[config.mk]
export PLATFORM = ihp-sg13g2
export DESIGN_NAME = boot_sequencer
export DESIGN_NICKNAME = d
export VERILOG_FILES = /design/src/rtl/boot_sequencer_pkg.sv /design/src/rtl/boot_sequencer.sv
export SDC_FILE = /design/constraint.sdc
export NUM_CORES = 1
export LEC_CHECK = 0
export BUFFER_PORTS_ARGS = -buffer_cell sg13g2_buf_1
export CORE_MARGIN = 20
export CORE_UTILIZATION = 46
export DETAILED_ROUTE_END_ITERATION = 16
export MAX_ROUTING_LAYER = Metal4
export PLACE_DENSITY = 0.79
export SLEW_MARGIN = 5
export SYNTH_ARGS = -nofsm -noshare
export SYNTH_HDL_FRONTEND = slang
export SYNTH_SLANG_ARGS = --single-unit
[constraint.sdc]
create_clock -name clk -period 1.3 [get_ports clk]
set_input_delay 0.26 -clock clk [delete_from_list [all_inputs] [get_ports clk]]
set_output_delay 0.26 -clock clk [all_outputs]
set_load 0.02 [all_outputs]
[src/rtl/boot_sequencer_pkg.sv]
// ---------------------------------------------------------------------------
// BootSeqTypes
//
// Shared types for the boot sequencer. Holds the sequencer state encoding,
// the saturation value of the run-cycle counter, and a small helper that
// says which states may start a new program load.
//
// Contents:
//   boot_state_t          3-bit state enum (IDLE=0 .. STEP=5)
//   RUN_CYC_MAX           all-ones value at which run_cycles saturates
//   load_allowed(state)   1 when a load_start pulse is honoured in 'state'
// ---------------------------------------------------------------------------
package BootSeqTypes;

   typedef enum logic [2:0] {
      ST_IDLE  = 3'd0,
      ST_LOAD  = 3'd1,
      ST_FLUSH = 3'd2,
      ST_RUN   = 3'd3,
      ST_HALT  = 3'd4,
      ST_STEP  = 3'd5
   } boot_state_t;

   localparam logic [31:0] RUN_CYC_MAX = 32'hFFFF_FFFF;

   // A reload may abort an idle, running or halted core. Loading, flushing
   // and single-stepping are short, self-terminating states, so a load
   // request arriving there is dropped rather than queued.
   function automatic logic load_allowed(input boot_state_t s);
      return (s == ST_IDLE) || (s == ST_RUN) || (s == ST_HALT);
   endfunction

endpackage

[src/rtl/boot_sequencer.sv]
// ---------------------------------------------------------------------------
// boot_sequencer
//
// Drives a five-stage pipelined core from outside. Streams a program into
// instruction memory over a valid/ready word port, holds the core in reset
// long enough to drain the pipeline, then lets it run. Debug halt,
// single-step, resume and a single PC breakpoint are implemented by gating
// the core's clock enable.
//
// Ports:
//   clk, rst            clock; synchronous active-high reset
//   load_start          pulse: begin a program load
//   load_len[7:0]       words to load, sampled with load_start (0 = rerun)
//   in_valid/in_ready   word handshake; in_data is the program word
//   imem_we/addr/wdata  instruction memory write port (byte address)
//   core_rst            core reset (high in IDLE, LOAD, FLUSH)
//   core_run            core clock enable (high in RUN, STEP)
//   pc_if               core fetch PC, used for the breakpoint
//   bp_en, bp_pc        breakpoint enable and address
//   halt_req, step_req, resume_req   debug pulses
//   halted              state is HALT
//   state_o[2:0]        current state encoding
//   run_cycles[31:0]    saturating count of core_run cycles since last load
// ---------------------------------------------------------------------------
module boot_sequencer
   import BootSeqTypes::*;
#(
   parameter int PC_W       = 9,
   parameter int INS_W      = 32,
   parameter int IMEM_WORDS = 128,
   parameter int FLUSH_CYC  = 4
) (
   input  logic              clk,
   input  logic              rst,

   input  logic              load_start,
   input  logic [7:0]        load_len,
   input  logic              in_valid,
   output logic              in_ready,
   input  logic [INS_W-1:0]  in_data,

   output logic              imem_we,
   output logic [PC_W-1:0]   imem_addr,
   output logic [INS_W-1:0]  imem_wdata,

   output logic              core_rst,
   output logic              core_run,
   input  logic [PC_W-1:0]   pc_if,

   input  logic              bp_en,
   input  logic [PC_W-1:0]   bp_pc,
   input  logic              halt_req,
   input  logic              step_req,
   input  logic              resume_req,

   output logic              halted,
   output logic [2:0]        state_o,
   output logic [31:0]       run_cycles
);

   // word_cnt indexes words (byte address minus the two zero bits); len
   // needs one extra bit so a full-memory load (IMEM_WORDS) is
   // representable.
   localparam int WC_W  = PC_W - 2;
   localparam int LEN_W = PC_W - 1;
   localparam int FC_W  = (FLUSH_CYC > 1) ? $clog2(FLUSH_CYC) : 1;

   boot_state_t        state_q,      state_d;
   logic [WC_W-1:0]    word_cnt_q,   word_cnt_d;
   logic [LEN_W-1:0]   len_q,        len_d;
   logic [FC_W-1:0]    flush_cnt_q,  flush_cnt_d;
   logic               bp_mask_q,    bp_mask_d;
   logic [31:0]        run_cycles_q, run_cycles_d;

   logic [LEN_W-1:0]   len_clamped;
   logic               last_word;
   logic               flush_done;
   logic               bp_hit;
   logic               load_accept;

   // Moore outputs decoded from the state register only.
   assign core_rst   = (state_q == ST_IDLE) || (state_q == ST_LOAD) ||
                       (state_q == ST_FLUSH);
   assign core_run   = (state_q == ST_RUN) || (state_q == ST_STEP);
   assign in_ready   = (state_q == ST_LOAD);
   assign halted     = (state_q == ST_HALT);
   assign state_o    = state_q;
   assign run_cycles = run_cycles_q;

   // The memory write is the handshake itself, so it lands in the same
   // cycle the word is accepted and sustains one word per clock.
   assign imem_we    = in_valid & in_ready;
   assign imem_addr  = {word_cnt_q, 2'b00};
   assign imem_wdata = in_data;

   // Lengths beyond the memory depth are clamped so the word counter can
   // never run past the last word and wrap onto the start of the program.
   always_comb begin
      len_clamped = LEN_W'(load_len);
      if (int'(load_len) > IMEM_WORDS) begin
         len_clamped = LEN_W'(IMEM_WORDS);
      end
   end

   assign last_word   = (LEN_W'(word_cnt_q) == (len_q - LEN_W'(1)));
   assign flush_done  = (flush_cnt_q == FC_W'(FLUSH_CYC - 1));
   assign bp_hit      = bp_en && (pc_if == bp_pc);
   assign load_accept = load_start && load_allowed(state_q);

   // Next-state and counter logic. The per-state case handles normal
   // progress; a reload request is applied afterwards so it overrides
   // whatever the current state would otherwise have done, giving it the
   // highest priority in any state that accepts it.
   always_comb begin
      state_d      = state_q;
      word_cnt_d   = word_cnt_q;
      len_d        = len_q;
      flush_cnt_d  = '0;
      bp_mask_d    = bp_mask_q;
      run_cycles_d = run_cycles_q;

      if (core_run && (run_cycles_q != RUN_CYC_MAX)) begin
         run_cycles_d = run_cycles_q + 32'd1;
      end

      // After a resume or step off a breakpoint, the mask suppresses the
      // hit at that same PC until the core has fetched somewhere else.
      if (core_run && (pc_if != bp_pc)) begin
         bp_mask_d = 1'b0;
      end

      case (state_q)
         ST_IDLE: begin
         end

         ST_LOAD: begin
            if (imem_we) begin
               if (last_word) begin
                  state_d = ST_FLUSH;
               end else begin
                  word_cnt_d = word_cnt_q + WC_W'(1);
               end
            end
         end

         ST_FLUSH: begin
            if (flush_done) begin
               state_d = ST_RUN;
            end else begin
               flush_cnt_d = flush_cnt_q + FC_W'(1);
            end
         end

         ST_RUN: begin
            if (halt_req) begin
               state_d = ST_HALT;
            end else if (bp_hit && !bp_mask_q) begin
               state_d = ST_HALT;
            end
         end

         ST_HALT: begin
            if (resume_req) begin
               state_d   = ST_RUN;
               bp_mask_d = 1'b1;
            end else if (step_req) begin
               state_d   = ST_STEP;
               bp_mask_d = 1'b1;
            end
         end

         ST_STEP: begin
            state_d = ST_HALT;
         end

         default: begin
            state_d = ST_IDLE;
         end
      endcase

      // A zero length reruns the program already in memory, so only the
      // pipeline flush is repeated and the run counter is left alone.
      if (load_accept) begin
         bp_mask_d   = 1'b0;
         flush_cnt_d = '0;
         if (load_len != 8'd0) begin
            state_d      = ST_LOAD;
            len_d        = len_clamped;
            word_cnt_d   = '0;
            run_cycles_d = '0;
         end else begin
            state_d = ST_FLUSH;
         end
      end
   end

   // State and counter registers with synchronous reset.
   always_ff @(posedge clk) begin
      if (rst) begin
         state_q      <= ST_IDLE;
         word_cnt_q   <= '0;
         len_q        <= '0;
         flush_cnt_q  <= '0;
         bp_mask_q    <= 1'b0;
         run_cycles_q <= '0;
      end else begin
         state_q      <= state_d;
         word_cnt_q   <= word_cnt_d;
         len_q        <= len_d;
         flush_cnt_q  <= flush_cnt_d;
         bp_mask_q    <= bp_mask_d;
         run_cycles_q <= run_cycles_d;
      end
   end

endmodule

==> results of run 1 <==
==> cell families after synthesis <==
logic type,Yosys count,share of synthesized area
mux,4,0.0122
buf+inv,72,0.0875
compound gates,43,0.0746
simple gates,173,0.275
xor+xnor,45,0.110
other cells,2,0.00245
flops,53,0.438
==> power by group through the flow <==
| stage | clock, mW | combinational [mW] | sequential [mW] |
|---|---|---|---|
| 6_report | 0.657 | 1.07 | 2.36 |
| 5_1_grt | 0.730 | 1.16 | 2.36 |
| 4_1_cts | 0.675 | 0.943 | 2.35 |
| 3_5_place_dp | 0 | 0.856 | 2.38 |
| 3_3_place_gp | 0 | 0.832 | 2.38 |
| 2_1_floorplan | 0 | 0.580 | 2.40 |
==> critical path: stages, from the launching register on <==
cell and delay [ps]:
dfrbpq_2 190, and4_1 190, buf_1 100, nand3_1 140
nor4_2 140, buf_4 160, buf_1 80, nand4_1 140
xor2_1 150, nor2_2 60
==> Yosys cell counts, types with 12 or more instances <==
cell type	count
a21oi_1	12
buf_1	41
dfrbpq_1	53
inv_1	22
nand2_1	24
nand3_1	14
nor2_1	47
nor3_1	12
nor4_1	13
o21ai_1	16
xnor2_1	28
xor2_1	17
==> worst max-delay path by stage <==
| stage | start | to | slack [ps] | cells after the start |
|---|---|---|---|---|
| floorplan | run_cycles[0] | run_cycles[27] | -70 | 7 |
| global placement | state_o[2] | run_cycles[22] | -70 | 8 |
| detailed placement | load_len[7] | run_cycles[6] | -120 | 8 |
| CTS | run_cycles[13] | run_cycles[26] | -50 | 8 |
| global route | run_cycles[5] | run_cycles[27] | -250 | 9 |
| finish | run_cycles[4] | run_cycles[27] | -160 | 9 |
==> state kept, by name, summed over array words and instances (netlist names) <==
name and cells:
len_q 8, word_cnt_q 7, state_o 3, flush_cnt_q 2, bp_mask_q 1, run_cycles 32
==> metrics by stage <==
stage / setup TNS [ps] / instances
after global routing: -5700 / 615
after floorplan: -255 / 445
after global placement: -1660 / 570
after CTS: -220 / 601
after detailed placement: -3570 / 570
final: -2210 / 615
==> what timing repair did <==
item                                    in CTS  in global routing
pin swaps                                   19                 32
endpoints found under the setup margin      54                 52
setup buffers                               16                 17
gates resized for setup                     32                 53
==> metal layers <==
layer	vias to the layer above	GRT usage	share of wire	routed length, um
Metal4	0	0.00214	0.024	330
Metal1	1732	-	-	-
Metal3	80	0.109	0.37	5260
Metal5	-	-	0	0
Metal2	1460	0.213	0.60	8450
==> final cells by class <==
type / instances / area [um^2]
sequential: 53 / 2630
timing repair buffer: 204 / 1770
tie: 55 / 399
fill: 633 / 4290
clock buffer: 13 / 160
inverter: 22 / 134
multi-input combinational: 265 / 3020
clock inverter: 3 / 16.3
==> results_dict.tcl, run 1 <==
set metrics [dict create \
    status "complete, but fails checks" \
    violations "setup timing" \
    synth_top_area_share 0.438 \
    final_common_cell "buf_1" \
    antennaDiodeCount 0 \
    drive_above_1_share 0.174 \
    layout_common_cells "buf_1, tiehi, nor2_1" \
    p_sw_frac 0.242 \
    postPlaceCellArea_um2 7270 \
    critPathLaunchType "register" \
    power_density_nw_per_um2 502 \
    r2r_end "run_cycles[27]" \
    clockRootBuffer "buf_4" \
    pre_cts_ws_ps -124 \
    die_w_um 154 \
    gr-total-overflow 0 \
    drc_errors 0 \
    dp_hpwl_um 10800 \
    grt_pass1_wl_um 21200 \
    r2r_start "run_cycles[4]" \
    relSlewSlack 0.899 \
    intPower_mw 3.09 \
    cts_buffers 9 \
    setup_ws_ps -158 \
    io_pins 147 \
    ys_seq_area_frac 0.438 \
    tap_cells 0 \
    power_mw 4.08 \
    rr_worst_depth 9 \
    worstPathRequired_ps 1420 \
    die_area_um2 23600 \
    hold_class "primary input to register" \
    endpoint_kind "register" \
    pwr-share-seq 0.578 \
    start_util 0.478 \
    hold_violations 0 \
    finalCriticalPeriod_ps 1460 \
    clock-sinks 53 \
    vias_per_cell 5.32 \
    synth_warnings 1 \
    cts_tree "done" \
    rows 29 \
    vias 3272 \
    wl_um 14000 \
    final_util 0.654 \
    synth_cells 392 \
    clockBufferDepth 2 \
    synth_ff_type "dfrbpq_1" \
    die_y_um 154 \
    drt-initial-drc-count 141 \
    p_sw_mw 0.987 \
    grt_max_degree 9 \
    slew_violations 0 \
    fin_nets 676 \
    tightest_slew_ps 252 \
    grt_use_total 0.108 \
    fin_crit_sh 1.12 \
    io_buffer_count 80 \
    hold_path_end "len_q[4]" \
    hold_ws_ps 216 \
    antenna_found_initial 0 \
    ir_worst_vdd_mv 6.31 \
    leakage_nw 310 \
    yosysUniqueCellTypes 34 \
    core_area_um2 12400 \
    min_path_cells 3 \
    area_delta_synth_final_pct 37.0 \
    fmax_mhz 686 \
    rrSetupSlack_ps -160 \
    clockPowerShare 0.161 \
    first_pass_iters 4 \
    clk_pin_slew_ps 50 \
    yosysTopAreaCell "dfrbpq_1" \
    drv_fanout 0 \
    h-tree-depth 3 \
    hold_buffers 0 \
    comb_power_share 0.261 \
    grt_setup_unrepaired "yes" \
    avgSynthCellArea_um2 15.1 \
    grt_pass1_vias 3249 \
    holdCritStartpoint "load_len[4]" \
    netlist_area_um2 5930 \
    ant_nets 0 \
    wire_per_inst_um 22.8 \
    synth.area.top_cells "dfrbpq_1, xnor2_1, nor2_1, buf_1, xor2_1" \
    setup_viol 39 \
    critPathArrivalTime_ps 1580 \
    clock_skew_ps 4.74 \
    ys_ff_latch 53 \
    routabilityCongestion 0.645 \
    design_area_um2 8120 \
    crit_fanout 7 \
    insertion_delay_ps 240 \
    drv_cap 0 \
    critPathKind "register to register" \
]
Power figures use the tool's default switching activity.
==> run 2: changes to the inputs <==
--- a/config.mk
+++ b/config.mk
@@ -7,10 +7,10 @@
 export LEC_CHECK = 0
 export BUFFER_PORTS_ARGS = -buffer_cell sg13g2_buf_1
 export CORE_MARGIN = 20
-export CORE_UTILIZATION = 46
+export CORE_UTILIZATION = 40
 export DETAILED_ROUTE_END_ITERATION = 16
 export MAX_ROUTING_LAYER = Metal4
-export PLACE_DENSITY = 0.79
+export PLACE_DENSITY = 0.7
 export SLEW_MARGIN = 5
 export SYNTH_ARGS = -nofsm -noshare
 export SYNTH_HDL_FRONTEND = slang
==> run 2 against run 1 <==
Against the previous run: the flow still finishes with violations (setup timing); first-iteration DRC count fell by 7.8%; non-clock buffer count shrank 6; via count fell by 2.2%; register-to-register slack better by 120 ps; sequential share of layout area increased by 0.18 points; critical path depth decreased by 2.
==> results_dict.tcl, run 2 (same netlist as run 1, synthesis figures left out) <==
set metrics [dict create \
    tightest_slew_ps 218 \
    die_area_um2 26200 \
    hold_class "primary input to register" \
    grt_max_degree 9 \
    clockRootBuffer "buf_4" \
    gr-total-overflow 0 \
    clockBufferDepth 2 \
    slew_violations 0 \
    dp_hpwl_um 10800 \
    status "complete, but fails checks" \
    critPathLaunchType "register" \
    finalCriticalPeriod_ps 1340 \
    vias 3200 \
    grt_pass1_vias 3212 \
    clock-sinks 53 \
    cts_tree "done" \
    insertion_delay_ps 240 \
    antenna_found_initial 0 \
    hold_violations 0 \
    violations "setup timing" \
    area_delta_synth_final_pct 36.1 \
    critPathKind "register to register" \
    vias_per_cell 5.25 \
    setup_viol 17 \
    grt_setup_unrepaired "yes" \
    power_density_nw_per_um2 515 \
    h-tree-depth 3 \
    setup_ws_ps -40.6 \
    ant_nets 0 \
    drive_above_1_share 0.161 \
    clock_skew_ps 8.91 \
    layout_common_cells "buf_1, tiehi, nor2_1" \
    relSlewSlack 0.913 \
    core_area_um2 14200 \
    io_buffer_count 80 \
    largest_reg_flops 32 \
    final_common_cell "buf_1" \
    hold_buffers 0 \
    grt_pass1_wl_um 20800 \
    leakage_nw 421 \
    dp.cells 573 \
    clk_pin_slew_ps 60 \
    die_y_um 162 \
    fmax_mhz 746 \
    fin_crit_sh 1.03 \
    grt_use_total 0.0954 \
    critPathArrivalTime_ps 1450 \
    crit_fanout 4 \
    antennaDiodeCount 0 \
    wl_um 13400 \
    cts_buffers 9 \
    rows 31 \
    wire_per_inst_um 22.1 \
    endpoint_kind "register" \
    start_util 0.417 \
    drt-initial-drc-count 130 \
    drc_errors 0 \
    io_pins 147 \
    routabilityCongestion 0.639 \
    drv_fanout 0 \
    final_cells 609 \
    fin_tns_setup_ps -377 \
    worstPathRequired_ps 1410 \
    drv_cap 0 \
    fin_nets 670 \
    ir_worst_vdd_mv 7.01 \
    die_w_um 162 \
    tap_cells 0 \
    route.metal3.wl_um 5290 \
    wl_metal4_um 200 \
    hold_ws_ps 206 \
    first_pass_iters 4 \
    wirelength_metal2_um 7960 \
]
[run 2: cell count changes in the layout (fill, tap and decap cells not counted), moves of 2 or more]
cell     previous run  this run
nor3_2             10         7
a21oi_1             8        10
a21oi_2             4         2
nor3_1              2         5
buf_1             172       165
[run 2: repair_timing]
action                                  CTS  global route
gates resized for setup                  23            44
setup buffers                             6            15
pin swaps                                17            23
endpoints found under the setup margin   35            48
[run 2: cell type report]
type / instances / area, um^2
Clock buffer: 13 / 160
Tie cell: 55 / 399
Clock inverter: 3 / 16.3
Timing Repair Buffer: 198 / 1770
Sequential cell: 53 / 2620
Fill cell: 799 / 6160
Multi-Input combinational cell: 265 / 2960
Inverter: 22 / 138
[run 2: path summary, 6_finish.rpt]
| kind | to | from | slack (ps) | depth (start not counted) |
|---|---|---|---|---|
| setup reg to reg | state_o[0] | len_q[1] | -40 | 7 |
| hold reg to reg | flush_cnt_q[0] | flush_cnt_q[0] | 300 | 1 |
| hold / removal | len_q[4] | load_len[4] | 210 | 3 |
| setup / recovery | state_o[0] | len_q[1] | -40 | 7 |
[run 2: critical path: stages, from the launching register on]
cell and delay, ps:
dfrbpq_2 210, nor4_2 220, nand2b_1 110, a221oi_1 150, and4_1 230, buf_2 120, a21o_1 110, a221oi_1 60
[run 2: where the power goes]
| part | total, mW | switching (mW) | internal [mW] |
|---|---|---|---|
| logic | 1.14 | 0.580 | 0.556 |
| registers | 2.36 | 0.0487 | 2.31 |
| clock network | 0.662 | 0.364 | 0.297 |
| total | 4.16 | 0.993 | 3.17 |
[run 2: per-stage QoR]
stage	utilization	power, mW	instance area, um^2	setup slack [ps]
6_report	0.567	4.16	8070	-40.6
5_1_grt	0.567	4.34	8070	-143
4_1_cts	0.540	4.02	7690	-35.8
3_5_place_dp	0.517	3.30	7350	-160
3_3_place_gp	0.517	3.26	7350	-94.0
2_1_floorplan	-	2.98	6360	-72.5
[run 2: per-layer routing]
metal   vias to the layer above  part of all wire  GRT usage
Metal5                        -                 0          -
Metal1                     1730                 -          -
Metal3                       53              0.39     0.0985
Metal2                     1417              0.59      0.185
Metal4                        0             0.015    0.00140
